--- src/rtl/pwm_voice_mixer.sv ---
// pwm_voice_mixer: multi-voice phase-accumulator tone generator with a PWM DAC.
// On each sample tick the voices are walked one per clock, mixed into one
// PWM_W-bit sample, and that sample drives a glitch-free PWM bitstream.
// Ports:
//   clk_i, rst_i           clock, asynchronous active-high reset
//   sample_tick_i          one-cycle request for a new mixed sample
//   cfg_we_i, cfg_addr_i   voice configuration write strobe / voice index
//   cfg_incr_i, cfg_vol_i  phase increment per sample, voice volume
//   cfg_wave_i             0 off, 1 square, 2 saw, 3 triangle
//   cfg_sync_i             with cfg_we_i: clear that voice's accumulator
//   sample_o               last mixed sample
//   sample_valid_o         one-cycle pulse when sample_o updates
//   busy_o                 mixer is walking the voices
//   overrun_o              sticky: a tick arrived while busy
//   pwm_o                  PWM audio bitstream
module pwm_voice_mixer #(
    parameter int unsigned VOICES = 4,
    parameter int unsigned ACC_W  = 16,
    parameter int unsigned VOL_W  = 4,
    parameter int unsigned PWM_W  = 8
) (
    input  logic                                          clk_i,
    input  logic                                          rst_i,
    input  logic                                          sample_tick_i,
    input  logic                                          cfg_we_i,
    input  logic [((VOICES > 1) ? $clog2(VOICES) : 1)-1:0] cfg_addr_i,
    input  logic [ACC_W-1:0]                              cfg_incr_i,
    input  logic [VOL_W-1:0]                              cfg_vol_i,
    input  logic [1:0]                                    cfg_wave_i,
    input  logic                                          cfg_sync_i,
    output logic [PWM_W-1:0]                              sample_o,
    output logic                                          sample_valid_o,
    output logic                                          busy_o,
    output logic                                          overrun_o,
    output logic                                          pwm_o
);

    localparam int unsigned IDX_W  = (VOICES > 1) ? $clog2(VOICES) : 1;
    localparam int unsigned SHIFT  = $clog2(VOICES);
    localparam int unsigned SUM_W  = PWM_W + SHIFT;
    localparam int unsigned PROD_W = PWM_W + VOL_W;

    typedef enum logic [1:0] {S_IDLE, S_RUN, S_DONE} state_e;

    state_e             state_q, state_d;
    logic [IDX_W-1:0]   idx_q, idx_d;
    logic [SUM_W-1:0]   sum_q, sum_d;
    logic [PWM_W-1:0]   sample_q, sample_d;
    logic               sample_valid_q, sample_valid_d;
    logic               busy_q, busy_d;
    logic               overrun_q, overrun_d;
    logic [PWM_W-1:0]   pwm_cnt_q;
    logic [PWM_W-1:0]   level_q;
    logic               pwm_q;

    logic [ACC_W-1:0]   acc_q  [VOICES];
    logic [ACC_W-1:0]   incr_q [VOICES];
    logic [VOL_W-1:0]   vol_q  [VOICES];
    logic [1:0]         wave_q [VOICES];

    logic [ACC_W-1:0]   acc_new_c;
    logic [PWM_W-1:0]   tri_c;
    logic [PWM_W-1:0]   wave_c;
    logic [PROD_W-1:0]  prod_c;
    logic [PWM_W-1:0]   contrib_c;

    // Waveform of the voice in the current RUN slot, taken from its advanced phase
    assign acc_new_c = acc_q[idx_q] + incr_q[idx_q];
    assign tri_c     = acc_new_c[ACC_W-2 -: PWM_W];

    always_comb begin
        wave_c = '0;
        case (wave_q[idx_q])
            2'd1:    wave_c = {PWM_W{acc_new_c[ACC_W-1]}};
            2'd2:    wave_c = acc_new_c[ACC_W-1 -: PWM_W];
            2'd3:    wave_c = acc_new_c[ACC_W-1] ? ~tri_c : tri_c;
            default: wave_c = '0;
        endcase
    end

    assign prod_c    = PROD_W'(wave_c) * PROD_W'(vol_q[idx_q]);
    assign contrib_c = PWM_W'(prod_c >> VOL_W);

    // State register
    always_ff @(posedge clk_i or posedge rst_i) begin
        if (rst_i) state_q <= S_IDLE;
        else       state_q <= state_d;
    end

    // Next-state logic
    always_comb begin
        state_d = state_q;
        case (state_q)
            S_IDLE:  if (sample_tick_i) state_d = S_RUN;
            S_RUN:   if (idx_q == IDX_W'(VOICES - 1)) state_d = S_DONE;
            S_DONE:  state_d = S_IDLE;
            default: state_d = S_IDLE;
        endcase
    end

    // Datapath and output next values
    always_comb begin
        idx_d          = idx_q;
        sum_d          = sum_q;
        sample_d       = sample_q;
        sample_valid_d = 1'b0;
        busy_d         = (state_d != S_IDLE);
        overrun_d      = overrun_q;
        case (state_q)
            S_IDLE: begin
                if (sample_tick_i) begin
                    idx_d = '0;
                    sum_d = '0;
                end
            end
            S_RUN: begin
                sum_d = sum_q + SUM_W'(contrib_c);
                idx_d = idx_q + IDX_W'(1);
            end
            S_DONE: begin
                sample_d       = PWM_W'(sum_q >> SHIFT);
                sample_valid_d = 1'b1;
            end
            default: ;
        endcase
        // Ticks are only accepted in IDLE; anything else is dropped and flagged
        if (sample_tick_i && (state_q != S_IDLE)) overrun_d = 1'b1;
    end

    always_ff @(posedge clk_i or posedge rst_i) begin
        if (rst_i) begin
            idx_q          <= '0;
            sum_q          <= '0;
            sample_q       <= '0;
            sample_valid_q <= 1'b0;
            busy_q         <= 1'b0;
            overrun_q      <= 1'b0;
        end else begin
            idx_q          <= idx_d;
            sum_q          <= sum_d;
            sample_q       <= sample_d;
            sample_valid_q <= sample_valid_d;
            busy_q         <= busy_d;
            overrun_q      <= overrun_d;
        end
    end

    // Voice registers; a sync write beats the RUN update of the same voice
    always_ff @(posedge clk_i or posedge rst_i) begin
        if (rst_i) begin
            for (int v = 0; v < int'(VOICES); v++) begin
                acc_q[v]  <= '0;
                incr_q[v] <= '0;
                vol_q[v]  <= '0;
                wave_q[v] <= 2'd0;
            end
        end else begin
            for (int v = 0; v < int'(VOICES); v++) begin
                if (cfg_we_i && (cfg_addr_i == IDX_W'(v))) begin
                    incr_q[v] <= cfg_incr_i;
                    vol_q[v]  <= cfg_vol_i;
                    wave_q[v] <= cfg_wave_i;
                end
                if (cfg_we_i && cfg_sync_i && (cfg_addr_i == IDX_W'(v))) begin
                    acc_q[v] <= '0;
                end else if ((state_q == S_RUN) && (idx_q == IDX_W'(v))) begin
                    acc_q[v] <= acc_new_c;
                end
            end
        end
    end

    // PWM: level only reloads at the period wrap so a period is never cut short
    always_ff @(posedge clk_i or posedge rst_i) begin
        if (rst_i) begin
            pwm_cnt_q <= '0;
            level_q   <= '0;
            pwm_q     <= 1'b0;
        end else begin
            pwm_cnt_q <= pwm_cnt_q + PWM_W'(1);
            if (pwm_cnt_q == {PWM_W{1'b1}}) level_q <= sample_q;
            pwm_q     <= (pwm_cnt_q < level_q);
        end
    end

    assign sample_o       = sample_q;
    assign sample_valid_o = sample_valid_q;
    assign busy_o         = busy_q;
    assign overrun_o      = overrun_q;
    assign pwm_o          = pwm_q;

endmodule

--- config.mk ---
export PLATFORM = asap7
export DESIGN_NAME = pwm_voice_mixer
export DESIGN_NICKNAME = d
export VERILOG_FILES = /design/src/rtl/pwm_voice_mixer.sv
export SDC_FILE = /design/constraint.sdc
export NUM_CORES = 1
export LEC_CHECK = 0
export ABC_AREA = 0
export BUFFER_PORTS_ARGS = -buffer_cell BUFx2_ASAP7_75t_R
export CAP_MARGIN = 20
export CELL_PAD_IN_SITES_DETAIL_PLACEMENT = 1
export CELL_PAD_IN_SITES_GLOBAL_PLACEMENT = 1
export CORE_UTILIZATION = 57
export CORNER = TC
export CTS_BUF_LIST = BUFx4_ASAP7_75t_R
export DETAILED_ROUTE_END_ITERATION = 8
export PLACE_DENSITY_LB_ADDON = 0.2
export SKIP_LAST_GASP = 1
export SYNTH_ARGS = -nofsm -noshare
export SYNTH_HDL_FRONTEND = slang
export SYNTH_SLANG_ARGS = --single-unit
--- constraint.sdc ---
# times in ps, capacitances in fF
create_clock -name clk_i -period 1730 [get_ports clk_i]
set_input_delay 519 -clock clk_i [delete_from_list [all_inputs] [get_ports clk_i]]
set_output_delay 519 -clock clk_i [all_outputs]
set_load 2 [all_outputs]
==> results of run 1 <==
area by class of cell:
| cell class | instances | area, sq um | share of cell area (%) |
|---|---|---|---|
| sequential | 194 | 73.54 | 37.00 |
| tap | 132 | 3.849 | 1.937 |
| multi-input combinational | 862 | 99.90 | 50.27 |
| inverter | 110 | 4.899 | 2.465 |
| clock buffer | 17 | 1.735 | 0.8730 |
| clock inverter | 14 | 2.654 | 1.335 |
| tie | 194 | 8.486 | 4.270 |
| timing repair buffer | 48 | 3.674 | 1.849 |
sequential cells by signal, summed over array words and instances, names as in the netlist, 2 cells and up:
name / cells
sum_q: 10
idx_q: 2
acc_q: 64
level_q: 8
state_q: 2
wave_q: 8
vol_q: 16
incr_q: 64
pwm_cnt_q: 8
sample_o: 8
per-layer routing:
layer / vias up / track usage (%) / part of all wire, %
M7: - / 0 / 0
M3: 732 / 23.38 / 49
M2: 7216 / 29.90 / 38
M5: 2 / 2.336 / 1.8
M4: 64 / 2.625 / 11
M6: 0 / 0 / 0.077
M1: 4444 / - / -
worst paths after layout:
check                          start         end  slack [ps]  depth (start not counted)
hold / removal             acc_q[34]   acc_q[34]          56                          1
setup reg to reg            idx_q[1]    sum_q[8]         396                         27
min in group asynchronous      rst_i  level_q[1]         459                          2
max in group asynchronous      rst_i   acc_q[17]        1075                          3
setup / recovery            idx_q[1]    sum_q[8]         396                         27
hold reg to reg            acc_q[34]   acc_q[34]          56                          1
synth_stat cells (all sizes together), types with 5 or more instances:
| cell | n |
|---|---|
| AO221 | 5 |
| OR4 | 10 |
| AND4 | 12 |
| NAND2 | 151 |
| DFFASRHQN | 194 |
| AO32 | 5 |
| MAJ | 26 |
| OAI21 | 27 |
| NOR2 | 31 |
| OAI22 | 74 |
| OR2 | 56 |
| AOI22 | 10 |
| AO21 | 39 |
| AND3 | 17 |
| AOI21 | 8 |
| BUF | 77 |
| OA21 | 122 |
| INV | 110 |
| OR3 | 24 |
| FA | 16 |
| AND2 | 50 |
| AO22 | 5 |
| AO211 | 27 |
| AOI211 | 22 |
| OA22 | 5 |
| OA211 | 59 |
| XNOR2 | 32 |
| XOR2 | 20 |
worst reg2reg max path, delay by kind of cell, from the launching register on:
kind	cells	stage delay, ps
adders and majority gates	10	502
buffers and inverters	5	275
AOI/OAI and AO/OA	4	186
DFF	1	59
and+or+nand+nor	5	190
xor gates and xnor gates	3	118
kinds of logic (layout without fill, tap and decap cells):
logic type / count (synthesis) / in the layout / share of synthesized area (%)
AO/OA/AOI/OAI: 411 / 411 / 28.47
AND/OR/NAND/NOR: 357 / 357 / 17.41
flip-flops: 194 / 194 / 39.78
buffers and inverters: 187 / 189 / 6.152
XOR/XNOR: 52 / 52 / 4.543
adder cells (fa/ha/maj): 42 / 42 / 3.612
other: 1 / 194 / 0.02366
stage by stage:
stage	util, %	instances
global route	62.02	1571
global placement	60.65	1540
floorplan	-	1437
finish	62.02	1571
detailed placement	60.65	1540
CTS	62.02	1571
==> metrics, run 1 <==
status finished clean; Max Slew Vio Count 0; Final Hold Fails 0; DRT Pass-1 Iters 4; peak fanout along the critical path 53; hold-fix buffer count after cts 0; largest net degree at the start of global routing 126; RSZ-0062 raised after global routing false; Syn Area/Cell 0.1486 sq um; Place WS 394.9 ps; FMAX 749.4 MHz; Hold Path Class reg2reg; core area 320.4 sq um; Vias 12.46k; cell repeated most along the worst path FAx1; maxcap violations 0; Buf/Inv on CP 5; Clock Sinks 194; TritonCTS clock tree built; n_diodes 0; worst slew pin tran 255.8 ps; fin area 198.7 sq um; Port-buffer cells 40; DRC 0; crit-path max cell delay 117 ps; CTS H-tree depth 4; Setup Viol. Count Final 0; Yosys Warn Count 1; DRT iter0 DRCs 336; Post-Synthesis Cells 1244; Clk pin slew, worst setup/hold paths 32 ps; post-route setup slack 395.6 ps; post-DP HPWL 2692 microns; first-pass GRT wire length 6132 microns; RePlAce Congestion 0.5706; number of synthesized register bits 194; Main synth FF type DFFASRHQNx1; Worst EP arrival 1413 ps; Post-DP Area 194.4 sq um; Yosys top cell by area DFFASRHQNx1; Die Y 20.01 microns; M4 wire len 411 microns; Slowest-stage cell, CP INVx2; Setup CP Type reg2reg; CP startpoint kind flip-flop; post_cts resized 0; Async SR Flop Fraction 100.0%; die extent in x 20.01 microns; # Post-CTS Setup Buffers 0; mapped cell area 184.9 sq um; worst hold slack 56.09 ps; Inserted Clock Buffers 17; I/O pin cnt 41; Layout fillers 2255; CP Data Required Time 1809 ps; Final #Nets 1472; initial core utilization 57.69%; Area Overhead vs Synth 7.508%; number of global-route vias before repair 11.46k; total gr overflow 0; Synth area leaders DFFASRHQNx1, NAND2x1, OA21x2; period utilization 77.13%; routed length per instance 2.483 microns; Final Skew 8.750 ps; M2 Wirelength 1496 microns; WL final 3901 microns; crit path time final 1334 ps; Vias per Instance 7.930; ANT nets after route 0; share of layout cells above drive strength 1 33.77%; Seq/Total Area, Yosys 39.78%; Worst-Skew Late Latency 86 ps; Clock Path Buffers 2; Site Rows 66; Synth top area share 39.78%; most frequent cells in the layout DFFASRHQNx1, TIEHIx1, NAND2x1, OA21x2, INVx1; Total GRT Usage 11.87%; Root Driver BUFx4; slew margin rel. 20.06%; Setup TNS 0 ps; crit end category flip-flop; Unique masters post-synth 47; wire length on M3 1919 microns; die area 400.3 sq um; top cell family by delay on the critical path adder cells
Power of run 1 is not shown: default switching activity piles up to over one toggle a cycle in this logic, so the estimate is an artifact.
==> inputs of run 2 (changes only) <==
Settings changed: ABC_AREA 0 to 1, CORE_UTILIZATION 57 to 52.
Clock period 1730 ps to 1240 ps, I/O delays scaled along.
==> run 2 against run 1 <==
Compared with the run above:
- clock skew down 1.5 ps
- maximum frequency up 14%
- die area up 9.6%
- critical path depth up 5
- non-clock buffer count up 5
- sequential share of layout area down 0.11 points
- synthesized cell count up 9.2%
- hold slack worse by 1.1 ps
- global-route usage down 1.6 points
- sequential cell count unchanged
- wire length down 8.6%
==> metrics, run 2 <==
status finished clean; Clk pin slew, worst setup/hold paths 30 ps; CP startpoint kind flip-flop; TritonCTS clock tree built; Vias per Instance 7.031; most frequent cells in the layout NOR2x1, INVx1, DFFASRHQNx1, TIEHIx1, AO21x1; most instantiated cells after synthesis NOR2x1, INVx1, DFFASRHQNx1, AO21x1, OAI21x1; Unique masters post-synth 37; n_diodes 0; DRC 0; crit path time final 1168 ps; crit-path max cell delay 87 ps; Post-Synthesis Cells 1359; maxcap violations 0; Seq/Total Area, Yosys 39.41%; Total GRT Usage 10.31%; RePlAce Congestion 0.5520; Final Skew 7.268 ps; DRT Pass-1 Iters 4; Async SR Flop Fraction 100.0%; Yosys top cell by area DFFASRHQNx1; Worst-Skew Late Latency 82 ps; Inserted Clock Buffers 17; Site Rows 69; I/O pin cnt 41; Root Driver BUFx4; CP Data Required Time 1314 ps; CTS H-tree depth 4; Setup CP Type reg2reg; number of synthesized register bits 194; Final Hold Fails 0; worst slew pin tran 245.9 ps; FMAX 856.5 MHz; Port-buffer cells 40; crit end category flip-flop; DRT iter0 DRCs 216; Setup Viol. Count Final 0; Die Y 20.94 microns; post-DP HPWL 2570 microns; number of global-route vias before repair 11.56k; Synth area leaders DFFASRHQNx1, NOR2x1, OAI21x1; first-pass GRT wire length 5843 microns; Layout fillers 2541; Vias 12.05k; Regs by FF count acc_q: 64 flops, incr_q: 64 flops, vol_q: 16 flops; Clock Path Buffers 2; share of layout cells above drive strength 1 15.16%; Area Overhead vs Synth 6.837%; routed length per instance 2.080 microns; initial core utilization 52.99%; hold-fix buffer count after cts 0; Clock Sinks 194; Slowest-stage cell, CP DFFASRHQNx1; slew margin rel. 23.14%; mapped cell area 186.6 sq um; Main synth FF type DFFASRHQNx1; Worst EP arrival 1241 ps; RSZ-0062 raised after global routing false; total gr overflow 0; count leader, synth NOR2x1; Yosys Warn Count 1; Setup TNS 0 ps; die area 438.6 sq um; Hold Path Class reg2reg; WL final 3565 microns; Max Slew Vio Count 0; Syn Area/Cell 0.1373 sq um; Final #Nets 1609; ANT nets after route 0; core area 352.1 sq um; period utilization 94.16%; largest net degree at the start of global routing 100; most common cell after layout, fill and taps aside NOR2x1; Synth top area share 39.41%; die extent in x 20.94 microns; peak fanout along the critical path 99
[run 2: changes by cell type after synthesis, moves of 53 or more]
cell and change:
AO22x1 +55, INVx1 +93, AOI21x1 +77, OAI22x1 -68, OA21x2 -105, NAND2x1 -53, NOR2x1 +191, AO21x1 +89
OAI21x1 +74, OR2x2 -54
[run 2: worst max-delay path, delay by kind of cell, from the launching register on]
| kind | cells | cell delay (ps) |
|---|---|---|
| compound gates | 10 | 224 |
| fa+ha+maj | 6 | 330 |
| buf+inv | 4 | 142 |
| flops | 1 | 87 |
| simple gates | 12 | 330 |
[run 2: area by class of cell]
cell class              instances  area [sq um]  share of cell area [%]
multi-input cells             897         96.71                   48.51
flip-flops and latches        194         73.54                   36.89
clock buffers                  18         1.837                  0.9215
inverters                     207         9.258                   4.644
well taps                     138         4.024                   2.019
repair buffers                 53         4.228                   2.121
tie cells                     194         8.486                   4.257
clock inverters                13         1.268                  0.6363
[run 2: cells by family after synthesis]
kind of cell             after synthesis  share of synthesized area [%]
other                                  1                        0.02344
XOR/XNOR                              57                          4.899
AND/OR/NAND/NOR                      395                          19.72
buffers and inverters                267                          8.736
AO/OA/AOI/OAI                        425                          25.18
flip-flops                           194                          39.41
adder cells (fa/ha/maj)               20                          2.032
[run 2: path summary, 6_finish.rpt]
| path | start | cells after the start | end | slack [ps] |
|---|---|---|---|---|
| setup / recovery | idx_q[0] | 32 | sum_q[9] | 72 |
| hold / removal | sum_q[2] | 1 | sum_q[2] | 55 |
| setup reg to reg | idx_q[0] | 32 | sum_q[9] | 72 |
| hold reg to reg | sum_q[2] | 1 | sum_q[2] | 55 |
| max in group asynchronous | rst_i | 3 | vol_q[12] | 727 |
| min in group asynchronous | rst_i | 2 | acc_q[22] | 321 |
[run 2: per-layer routing]
layer,wire (microns),GRT usage (%)
M5,44,1.825
M6,0,0
M7,0,0
M4,266,1.921
M2,1427,25.36
M3,1827,21.22
[run 2: repair_timing]
item / CTS / global route
setup buffers: 0 / 3
hold endpoints to repair: 0 / 0
setup endpoints to repair: 0 / 2
resized for setup: 0 / 0
[run 2: stage by stage]
stage | hold slack (ps) | area (sq um) | setup WS, ps | util (%) | instances
6_report | 54.94 | 199.4 | 72.45 | 56.62 | 1714
3_5_place_dp | 56.89 | 196.0 | 68.88 | 55.66 | 1680
3_3_place_gp | 55.94 | 196.0 | 81.38 | 55.66 | 1680
4_1_cts | 55.70 | 199.1 | 59.32 | 56.54 | 1711
5_1_grt | 57.36 | 199.4 | 6.910 | 56.62 | 1714
2_1_floorplan | 54.30 | 195.0 | 225.7 | - | 1552
Power of run 2 is left out for the same reason.
